## src/rtl/program_counter.sv

```systemverilog
// rtl/program_counter.sv - architectural PC register for the single-cycle RV32 core
//
// Holds the fetch address driven to instruction memory and loads the
// externally computed next PC on every enabled rising edge.
//
// Ports:
//   clk        rising-edge clock
//   reset      asynchronous active-low reset (0 = asserted), released on the next edge
//   en         load enable: 1 = load nextPC, 0 = hold (stall)
//   nextPC     next fetch address computed by the core
//   currentPC  registered fetch address
//   pcPlus4    combinational currentPC + 4, wraps modulo 2^WIDTH
//   pcValid    registered; high once a non-reset address has been loaded
//   misaligned registered; raw nextPC[1:0] of the last accepted load was non-zero

module program_counter #(
  parameter int               WIDTH        = 32,
  parameter logic [WIDTH-1:0] RESET_VECTOR = '0,
  parameter bit               FORCE_ALIGN  = 1'b1
) (
  input  logic             clk,
  input  logic             reset,
  input  logic             en,
  input  logic [WIDTH-1:0] nextPC,
  output logic [WIDTH-1:0] currentPC,
  output logic [WIDTH-1:0] pcPlus4,
  output logic             pcValid,
  output logic             misaligned
);

  logic [WIDTH-1:0] load_value;
  logic             load_misaligned;

  // The misaligned flag always reflects the raw target, even when the low
  // bits are stripped before the load, so the exception path can still see
  // that software asked for an unaligned address.
  assign load_misaligned = (nextPC[1:0] != 2'b00);

  generate
    if (FORCE_ALIGN) begin : g_align
      assign load_value = {nextPC[WIDTH-1:2], 2'b00};
    end else begin : g_raw
      assign load_value = nextPC;
    end
  endgenerate

  always_ff @(posedge clk or negedge reset) begin
    if (!reset) begin
      currentPC  <= RESET_VECTOR;
      pcValid    <= 1'b0;
      misaligned <= 1'b0;
    end else if (en) begin
      currentPC  <= load_value;
      pcValid    <= 1'b1;
      misaligned <= load_misaligned;
    end
  end

  // Natural truncation to WIDTH bits gives the modulo-2^WIDTH wrap.
  assign pcPlus4 = currentPC + WIDTH'(4);

endmodule

```

## config.mk

```make
export PLATFORM = ihp-sg13g2
export DESIGN_NAME = program_counter
export DESIGN_NICKNAME = d
export VERILOG_FILES = /design/src/rtl/program_counter.sv
export SDC_FILE = /design/constraint.sdc
export NUM_CORES = 1
export LEC_CHECK = 0
export ABC_AREA = 1
export BUFFER_PORTS_ARGS = -buffer_cell sg13g2_buf_2
export CAP_MARGIN = 20
export CORE_ASPECT_RATIO = 0.8
export CORE_MARGIN = 20
export CORE_UTILIZATION = 30
export CTS_CLUSTER_DIAMETER = 80
export DETAILED_ROUTE_END_ITERATION = 8
export HOLD_SLACK_MARGIN = 0.15
export PLACE_DENSITY_LB_ADDON = 0.3
export SYNTH_ARGS = -nofsm -noshare
export SYNTH_HDL_FRONTEND = slang
export SYNTH_SLANG_ARGS = --single-unit
```

## constraint.sdc

```tcl
create_clock -name clk -period 4.5 [get_ports clk]
set_input_delay 0.45 -clock clk [delete_from_list [all_inputs] [get_ports clk]]
set_output_delay 0.45 -clock clk [all_outputs]
set_load 0.005 [all_outputs]
```

=== Word-level counts from Yosys, hierarchy flattened ===
Cells that the tools add are included.

* $add $sub $neg: 1
* Reductions and logical operators: 1

{| class="wikitable"
|+ Operators with widths
! kind !! count
|-
| $add 32x3->32 const B || 1
|-
| $reduce_bool 2->1 || 1
|}

* Flip-flop bits (word level): 32
* Input port bits: 35
* Word-level logic and storage cells: 5

=== Longest topological paths before layout ===
Gate-level depths: netlist of run 1.

* Depth after elaboration: 1
* Mapped depth: 13
* Mapped depth without buffers: 13

=== Least setup slack after synthesis of run 1 ===
Ideal clock, no wire load.

* Path kind: register -> output
* From: register currentPC[3]
* To: output pcPlus4[30]
* Arrival: 2205 ps
* Required time: 4050 ps
* Path slack: 1845 ps
* Cell stages (with the launch flop): 14
* Path buffers: 0
* Cell sequence: dfrbpq_1 > nand2_2 > nor3_2 > nand4_1 > nor3_2 > nand4_1 > nor3_2 > nand4_1 > nor3_2 > nand4_1 > nor3_2 > nand3_1 > nand2_1 > nand2_1

* Longest elaborated chain between the ends: 1

{| class="wikitable"
|+ Ends and longest elaborated chain
! what !! line !! text
|-
| start: declaration || 25 || <nowiki>output logic [WIDTH-1:0] currentPC,</nowiki>
|-
| start signal: assignment || 53 || <nowiki>currentPC <= load_value;</nowiki>
|-
| $add 32x3->32 || 60 || <nowiki>assign pcPlus4 = currentPC + WIDTH'(4);</nowiki>
|-
| end: declaration || 26 || <nowiki>output logic [WIDTH-1:0] pcPlus4,</nowiki>
|}

No other way between the ends.

=== Worst setup path in the final report of run 1 ===
Ends and elaborated chain as after synthesis.

==> impl_metrics.csv, run 1 <==
group,metric,value,unit
clocking,postCtsSetupBuffers,0,
sta,slew_violations,0,
global_route,antenna_found_initial,0,
setup_path,reg2reg_depth,2,
setup_path,path_max_fanout,7,
setup_path,cp_slowest_stage_delay,0.29,ns
synth,syn-cell-area,3030,sq um
place,io_buffers,96,
global_route,grt_max_degree,9,
floorplan,nWellTaps,0,
final_layout,drive_gt1_frac,0.365,
sta,hold_viol,0,
synth,synth_xor_area_frac,0.0766,
setup_path,critPathKind,"flip-flop to output pin",
power_and_ir_drop,pwr_density_cell,161,nW/um^2
drt,via_per_inst,5.02,
synth,synth_cells,197,
hold_path,hold_path_class,"flip-flop to flip-flop",
final_layout,area_growth,34.2,%
drt,metal2_length,3750,microns
final_layout,nets,344,
final_layout,fillerInstances,643,
setup_path,cpMaxStageDelayCell,"nand4_1",
clocking,cts_tree,"done",
floorplan,dieArea,19800,sq um
synth,ys.warnings.count,1,
global_route,grt_first_pass_wirelength,10700,microns
clocking,path_clk_slew,0.04,ns
clocking,cts_buffers,9,
synth,synthSimpleGateAreaFrac,0.185,
sta,drv_fanout,0,
final_layout,diodes,0,
sta,slew_headroom,0.887,
flow_run,cap_violations,0,
status,status,"completed",
global_route,grt.overflow.total,0,
sta,finalClockSkew,0,ns
synth,ys_ff_latch,32,
clocking,postCtsResizedCells,0,
sta,rsz0062_at_grt,"false",
power_and_ir_drop,vdd.ir_drop.worst,1970,uV
floorplan,die_x,152,microns
setup_path,crit_required,4.05,ns
clocking,clock_tree.htree_level_count,3,
floorplan,core-area,9720,sq um
sta,fin_crit_sh,0.765,
drt,vias,1541,
drt,final_antenna_net_count,0,
global_route,grt_pass1_vias,1676,
drt,wl_metal3,3420,microns
drt,drt_iter0_markers,31,
synth,synth_compound_area_frac,0.120,
clocking,clockRootBuffer,"buf_4",
setup_path,end_kind,"output pin",
synth,ys_seq_area_frac,0.517,
clocking,cts-hold-fix-buffers,0,
drt,drc,0,
clocking,clk_latency,0.22,ns
floorplan,ios,101,
drt,wl,7170,microns
setup_path,cp-start-kind,"flip-flop",
setup_path,crit_top_cell,"nor3_2",
drt,routedWlPerCell,23.4,microns
global_route,gr-usage-all-layers,0.0500,
clocking,clockBufferDepth,2,
setup_path,path_cells,"nand2_2 -> nor3_2 -> nand4_1 -> nor3_2 -> nand4_1 -> nor3_2 -> nand4_1 -> nor3_2 -> nand4_1 -> nor3_2 -> nand3_1 -> nand2_1 -> nand2_1 -> buf_2",
synth,synth_comb_area_leader,"simple AND/OR/NAND/NOR gates",
floorplan,rows,23,
synth,ys_types,21,
floorplan,start_util,0.312,
clocking,cts_sinks,32,
setup_path,critical_path_arrival,2.99,ns
hold_path,holdPathStages,2,
sta,worst_pin_slew,0.284,ns
drt,drt-pass1-iter-count,4,
sta,setup_tns,0,ns
place,place.gp.congestion,0.554,
sta,holdWs,0.291,ns
sta,finalCriticalPeriod,3.44,ns
drt,routed-wl-metal4,4,microns
power_and_ir_drop,leakage,370,nW
synth,synthMuxAreaShare,0.0186,
floorplan,dieHeight,130,microns
place,dp.final_hpwl,6160,microns
sta,setup_violations,0,
sta,fmax,0.291,GHz
synth,syn_avg_cell_area,15.4,sq um
[per-stage QoR]
stage / instances / worst slack, ns / total power, mW / util / area (sq um)
after floorplan: 200 / 1.85 / 0.461 / - / 3050
final: 307 / 1.06 / 0.654 / 0.419 / 4070
after global placement: 298 / 1.39 / 0.522 / 0.405 / 3940
after CTS: 307 / 0.991 / 0.663 / 0.419 / 4070
after detailed placement: 298 / 1.25 / 0.523 / 0.405 / 3940
after global routing: 307 / 0.640 / 0.686 / 0.419 / 4070
[registers in the layout, indices dropped and copies added, names as in the netlist]
name and flops:
pcValid 1, currentPC 30, misaligned 1
[cell type report]
cell class,instances,area [sq um],share of cell area
repair buffers,109,965,0.237
flip-flops and latches,32,1570,0.385
inverters,30,163,0.0401
clock buffers,9,131,0.0321
multi-input cells,123,1210,0.298
tie cells,4,29.0,0.00713
[cells by family after synthesis]
family,after synthesis
buffers and inverters,41
other,1
AND/OR/NAND/NOR,64
flip-flops,32
XOR/XNOR,16
multiplexers,3
AO/OA/AOI/OAI,40
[per-layer routing]
| metal | global-route usage | share of wire |
|---|---|---|
| Metal4 | 0 | 0.00056 |
| Metal5 | 0 | 0 |
| Metal3 | 0.0849 | 0.48 |
| Metal2 | 0.119 | 0.52 |
[path summary, 6_finish.rpt]
check / startpoint / end / slack [ns]
min in group asynchronous: reset / currentPC[31] / 0.44
max in group asynchronous: reset / currentPC[16] / 3.53
max reg2reg: currentPC[28] / currentPC[28] / 3.98
min reg2reg: misaligned / misaligned / 0.29
min: misaligned / misaligned / 0.29
max: currentPC[3] / pcPlus4[30] / 1.06
[cells in the mapped netlist]
cell	instances	area, sq um
buf_1	11	79.8
mux2_1	2	36.3
nor3_1	1	9.07
nor2b_1	7	63.5
nand2_2	1	10.9
a21oi_1	2	18.1
xor2_1	1	14.5
mux2_2	1	20.0
nor3_2	5	81.6
nor2_1	1	7.26
nand2_1	37	269
o21ai_1	37	336
or2_1	1	9.07
xnor2_1	15	218
nand3_1	2	18.1
tielo	1	7.26
dfrbpq_1	32	1570
inv_1	30	163
a22oi_1	1	10.8
nand4_1	6	65.3
and2_1	3	27.2
[placed cells by master (no fill, tap or decap), types with 3 or more instances in the layout]
cell,Yosys,layout
buf_2,0,96
nor2b_1,7,7
inv_1,30,30
nor3_2,5,5
dfrbpq_1,32,32
o21ai_1,37,37
nand4_1,6,6
nand2_1,37,37
buf_4,0,9
xnor2_1,15,15
and2_1,3,3
buf_1,11,13
tielo,1,4
[report_power, final]
group	total [mW]	switching, mW	internal, mW
clock	0.137	0.0640	0.0729
sequential	0.419	0.0128	0.406
combinational	0.0974	0.0470	0.0504
[critical path, delay by kind of cell, from the launching register on]
family / cells / cell delay [ns]
AND/OR/NAND/NOR: 13 / 2.46
flip-flops: 1 / 0.23
buffers and inverters: 1 / 0.08
(Power assumes the default switching activity.)
==> inputs of run 2 (changes only) <==
ABC_AREA = 0   (was 1)
clock period = 2.85 ns   (was 4.5 ns; I/O delays follow)
==> impl_metrics.csv, run 2 <==
group,metric,value,unit
final_layout,drive_gt1_frac,0.400,
clocking,postCtsSetupBuffers,0,
global_route,antenna_found_initial,0,
drt,via_per_inst,5.48,
sta,setup_violations,0,
drt,drc,0,
sta,worst_pin_slew,0.394,ns
power_and_ir_drop,pwr_density_cell,255,nW/um^2
clocking,clock_tree.htree_level_count,3,
sta,drv_fanout,0,
place,place.gp.congestion,0.564,
global_route,grt_pass1_vias,1707,
synth,syn_avg_cell_area,19.5,sq um
final_layout,area_growth,32.8,%
floorplan,rows,23,
final_layout,largest_reg_flops,30,
floorplan,core-area,9890,sq um
synth,yosys.area.top_type,"dfrbpq_1",
final_layout,largest-register,"currentPC",
floorplan,dieArea,20200,sq um
final_layout,diodes,0,
synth,synth.top_cell.area_share,0.503,
flow_run,cap_violations,0,
synth,synthFlopType,"dfrbpq_1",
global_route,gr-usage-all-layers,0.0542,
synth,yosys-top-cells-count,"dfrbpq_1 (32), mux2_1 (25), xnor2_1 (18), nand2_1 (17), xor2_1 (11)",
final_layout,final_common_cell,"buf_2",
setup_path,path_max_fanout,8,
drt,drt_iter0_markers,49,
sta,fin_crit_sh,0.718,
synth,ys_ff_latch,32,
clocking,postCtsResizedCells,0,
floorplan,nWellTaps,0,
clocking,cts_tree,"done",
clocking,cts_buffers,9,
synth,yosys.cell_count.top_type,"dfrbpq_1",
sta,finalCriticalPeriod,2.05,ns
synth,syn-cell-area,3120,sq um
hold_path,hold_path_class,"input pin to flip-flop",
final_layout,nets,307,
drt,wl,7770,microns
global_route,grt_max_degree,9,
sta,finalClockSkew,0,ns
floorplan,die_x,154,microns
clocking,clockRootBuffer,"buf_4",
clocking,clockBufferDepth,2,
sta,slew_headroom,0.843,
synth,synth_area_leaders,"dfrbpq_1 (50%), mux2_1 (15%), xnor2_1 (8.4%), xor2_1 (5.1%), nand2_1 (4.0%)",
power_and_ir_drop,vdd.ir_drop.worst,4470,uV
clocking,cts-hold-fix-buffers,0,
drt,drt-pass1-iter-count,4,
setup_path,cp-start-kind,"flip-flop",
sta,setup_tns,0,ns
setup_path,end_kind,"output pin",
drt,final_antenna_net_count,0,
sta,slew_violations,0,
global_route,grt_first_pass_wirelength,11700,microns
final_layout,final_cell_mix,"buf_2 (96), dfrbpq_1 (32), mux2_1 (25)",
setup_path,critPathKind,"flip-flop to output pin",
sta,hold_viol,0,
place,io_buffers,96,
synth,ys.warnings.count,1,
final_layout,top_regs,"currentPC: 30 flops, misaligned: 1 flops, pcValid: 1 flops",
drt,vias,1480,
sta,holdWs,0.226,ns
clocking,cts_sinks,32,
status,status,"completed",
synth,ys_types,20,
global_route,grt.overflow.total,0,
clocking,clk_latency,0.22,ns
power_and_ir_drop,leakage,380,nW
synth,ys_seq_area_frac,0.503,
floorplan,dieHeight,131,microns
sta,rsz0062_at_grt,"false",
synth,synth_cells,160,
drt,routedWlPerCell,28.8,microns
floorplan,ios,101,
setup_path,crit_required,2.57,ns
place,dp.final_hpwl,6490,microns
setup_path,critical_path_arrival,1.76,ns
sta,fmax,0.488,GHz
floorplan,start_util,0.315,
clocking,path_clk_slew,0.04,ns
-- run 2: final cells by class --
| type | instances | area, sq um |
|---|---|---|
| Tie cell | 4 | 29.0 |
| Inverter | 7 | 38.1 |
| Fill cell | 626 | 5750 |
| Clock buffer | 9 | 131 |
| Timing Repair Buffer | 108 | 958 |
| Multi-Input combinational cell | 110 | 1420 |
| Sequential cell | 32 | 1570 |
-- run 2: path summary, 6_finish.rpt --
kind                                    start             to  slack, ns  cells after the start
max in group asynchronous               reset  currentPC[15]       2.00                      3
worst max-delay path             currentPC[3]    pcPlus4[31]       0.80                      6
worst max register to register  currentPC[12]  currentPC[12]       2.25                      2
worst min register to register     misaligned     misaligned       0.30                      2
min in group asynchronous               reset   currentPC[4]       0.28                      1
worst min-delay path                nextPC[6]   currentPC[6]       0.23                      3
-- run 2: per-layer routing --
metal,wire [microns],track usage
Metal5,2,0
Metal4,87,0
Metal3,3960,0.0990
Metal2,3710,0.120
-- run 2: worst max-delay path, cell delays in order, from the launching register on --
cell      delay [ns]
dfrbpq_1        0.24
nand4_1         0.38
or4_1           0.33
buf_1           0.17
nor4_1          0.18
xor2_1          0.15
buf_2           0.09
-- run 2: through the flow --
| stage | area, sq um | instances | power, mW | utilization | setup WS [ns] |
|---|---|---|---|---|---|
| final | 4140 | 270 | 1.05 | 0.419 | 0.802 |
| after global routing | 4140 | 270 | 1.10 | 0.419 | 0.591 |
| after CTS | 4140 | 270 | 1.07 | 0.419 | 0.734 |
| after detailed placement | 4010 | 261 | 0.848 | 0.405 | 1.00 |
| after global placement | 4010 | 261 | 0.847 | 0.405 | 1.07 |
| after floorplan | 3140 | 163 | 0.742 | - | 1.54 |
-- run 2: power by group --
group	total, mW	switching (mW)	internal [mW]
sequential	0.676	0.0339	0.642
clock	0.216	0.101	0.115
combinational	0.162	0.0666	0.0953
total	1.05	0.201	0.853
-- run 2: cells by family (layout without fill, tap and decap cells) --
group / after synthesis / count (layout) / synth area share
mux: 25 / 25 / 0.146
simple gates: 49 / 49 / 0.154
flops: 32 / 32 / 0.503
xor+xnor: 29 / 29 / 0.135
buf+inv: 17 / 124 / 0.0402
compound gates: 7 / 7 / 0.0204
other cells: 1 / 4 / 0.00233
==> inputs of run 3 (changes only) <==
ABC_AREA = 1   (was 0)
clock period = 1.8 ns   (was 2.85 ns; I/O delays follow)
==> impl_metrics.csv, run 3 (same netlist as run 1, synthesis figures left out) <==
group,metric,value,unit
status,status,"finished, violations left",
status,violations,"setup timing",
setup_path,cp-start-kind,"flip-flop",
power_and_ir_drop,p_int,1.42,mW
setup_path,path_cells,"nand2_2 -> nor3_2 -> nand4_1 -> nor3_2 -> nand4_1 -> nor3_2 -> nand4_1 -> nor3_2 -> nand4_1 -> nor3_2 -> buf_8 -> nand3_1 -> nand2_1 -> nand2_1 -> buf_2",
clocking,cts_buffers,9,
setup_path,end_kind,"output pin",
final_layout,diodes,0,
power_and_ir_drop,pwr_density_cell,354,nW/um^2
floorplan,die_x,152,microns
setup_path,reg2reg_depth,3,
sta,worst_pin_slew,0.222,ns
sta,hold_viol,0,
final_layout,final_common_cell,"buf_2",
setup_path,cpMaxStageDelayCell,"dfrbpq_2",
setup_path,path_max_fanout,7,
sta,rsz0062_at_grt,"true",
setup_path,rrSetupSlack,0.93,ns
global_route,grt_pass1_vias,1932,
clocking,cts_tree,"done",
setup_path,critPathKind,"flip-flop to output pin",
power_and_ir_drop,seq_power_share,0.595,
final_layout,largest-register,"currentPC",
drt,drt_iter0_markers,61,
setup_path,crit_required,1.62,ns
clocking,path_clk_slew,0.04,ns
floorplan,ios,101,
clocking,clk_latency,0.22,ns
sta,finalCriticalPeriod,2.27,ns
setup_path,rr_endpoint,"currentPC[26]",
drt,drc,0,
sta,fmax,0.441,GHz
floorplan,dieArea,19800,sq um
power_and_ir_drop,p_clk_frac,0.229,
drt,wl,8370,microns
power_and_ir_drop,switching_share,0.194,
global_route,antenna_found_initial,0,
global_route,grt.overflow.total,0,
floorplan,start_util,0.312,
sta,fin_crit_sh,1.26,
clocking,clock_tree.htree_level_count,3,
final_layout,nets,411,
drt,drt-pass1-iter-count,4,
setup_path,crit-reg2reg-launch,"currentPC[26]",
setup_path,crit_top_cell,"nor3_2",
sta,finalClockSkew,0,ns
power_and_ir_drop,p_comb_frac,0.175,
power_and_ir_drop,p_total,1.76,mW
power_and_ir_drop,leakage,323,nW
hold_path,hold_path_class,"input pin to flip-flop",
place,io_buffers,96,
clocking,clockRootBuffer,"buf_4",
sta,drv_fanout,0,
flow_run,cap_violations,0,
sta,slew_violations,0,
floorplan,dieHeight,130,microns
global_route,grt_first_pass_wirelength,12600,microns
setup_path,path_buf_inv,2,
floorplan,core-area,9720,sq um
floorplan,nWellTaps,0,
hold_path,holdPathStages,2,
sta,holdWs,0.165,ns
setup_path,critical_path_arrival,2.09,ns
hold_path,min_to,"pcValid",
final_layout,top_regs,"currentPC: 30 flops, misaligned: 1 flops, pcValid: 1 flops",
global_route,grt_max_degree,9,
drt,final_antenna_net_count,0,
sta,fin_ws,-0.469,ns
hold_path,worstHoldStart,"en",
place,place.gp.congestion,0.572,
floorplan,rows,23,
setup_path,path_delay_family,"simple AND/OR/NAND/NOR gates",
clocking,cts_sinks,32,
place,dp.final_hpwl,6610,microns
setup_path,cp_slowest_stage_delay,0.19,ns
drt,routedWlPerCell,22.0,microns
power_and_ir_drop,p_sw,0.342,mW
final_layout,final_cell_mix,"buf_2 (99), buf_1 (48), o21ai_1 (37)",
global_route,gr-usage-all-layers,0.0571,
final_layout,drive_gt1_frac,0.331,
sta,slew_headroom,0.911,
power_and_ir_drop,vdd.ir_drop.worst,2160,uV
drt,via_per_inst,4.86,
clocking,clockBufferDepth,2,
final_layout,area_growth,64.1,%
drt,vias,1853,
final_layout,largest_reg_flops,30,
sta,setup_violations,14,
[run 3: cell count changes in the layout (fill, tap and decap cells not counted), sizes merged, moves of 3 or more]
cell,before,now
nand3,6,2
nor2b,0,7
buf,117,158
xnor2,18,15
inv,7,30
xor2,11,1
o21ai,7,37
mux2,25,3
dlygate4sd3,0,34
nor4,7,0
nand2,17,38
[run 3: timing repair]
action | CTS | global route
hold endpoints to repair | 30 | 3
setup buffers | 4 | 9
endpoints found under the setup margin | 14 | 17
gates resized for setup | 1 | 10
pin swaps | 1 | 3
hold buffers | 33 | 1
[run 3: through the flow]
step	TNS, ns	setup slack, ns	instances	util	area, sq um
floorplan	-3.75	-0.558	200	-	3060
global placement	-0.796	-0.150	318	0.422	4110
detailed placement	-1.66	-0.257	318	0.422	4110
CTS	-4.57	-0.502	371	0.500	4860
global route	-7.24	-0.721	381	0.512	4980
finish	-4.37	-0.469	381	0.512	4980
[run 3: worst max-delay path by stage]
stage | cells after the start | slack, ns | end | startpoint
2_1_floorplan | 13 | -0.56 | pcPlus4[30] | currentPC[3]
3_3_place_gp | 15 | -0.15 | pcPlus4[30] | currentPC[3]
5_1_grt | 15 | -0.72 | pcPlus4[30] | currentPC[4]
6_report | 15 | -0.47 | pcPlus4[30] | currentPC[3]
4_1_cts | 15 | -0.50 | pcPlus4[30] | currentPC[3]
3_5_place_dp | 15 | -0.26 | pcPlus4[30] | currentPC[3]
[run 3: power groups by stage]
| stage | clock, mW | combinational, mW | sequential, mW |
|---|---|---|---|
| 3_3_place_gp | 0 | 0.262 | 1.05 |
| 5_1_grt | 0.443 | 0.341 | 1.05 |
| 2_1_floorplan | 0 | 0.0981 | 1.06 |
| 4_1_cts | 0.411 | 0.312 | 1.05 |
| 3_5_place_dp | 0 | 0.263 | 1.06 |
| 6_report | 0.403 | 0.308 | 1.05 |
[run 3: metal layers]
metal   track usage  up-vias  routed length [microns]
Metal5            0        -                        0
Metal4            0        0                       34
Metal2        0.141      833                     4560
Metal3       0.0929       12                     3780
Metal1            -     1008                        -
[run 3: layout make-up]
type	instances	area (sq um)
Inverter	30	169
Fill cell	618	4750
Sequential cell	32	1570
Timing Repair Buffer	176	1800
Clock buffer	16	181
Tie cell	4	29.0
Multi-Input combinational cell	123	1220
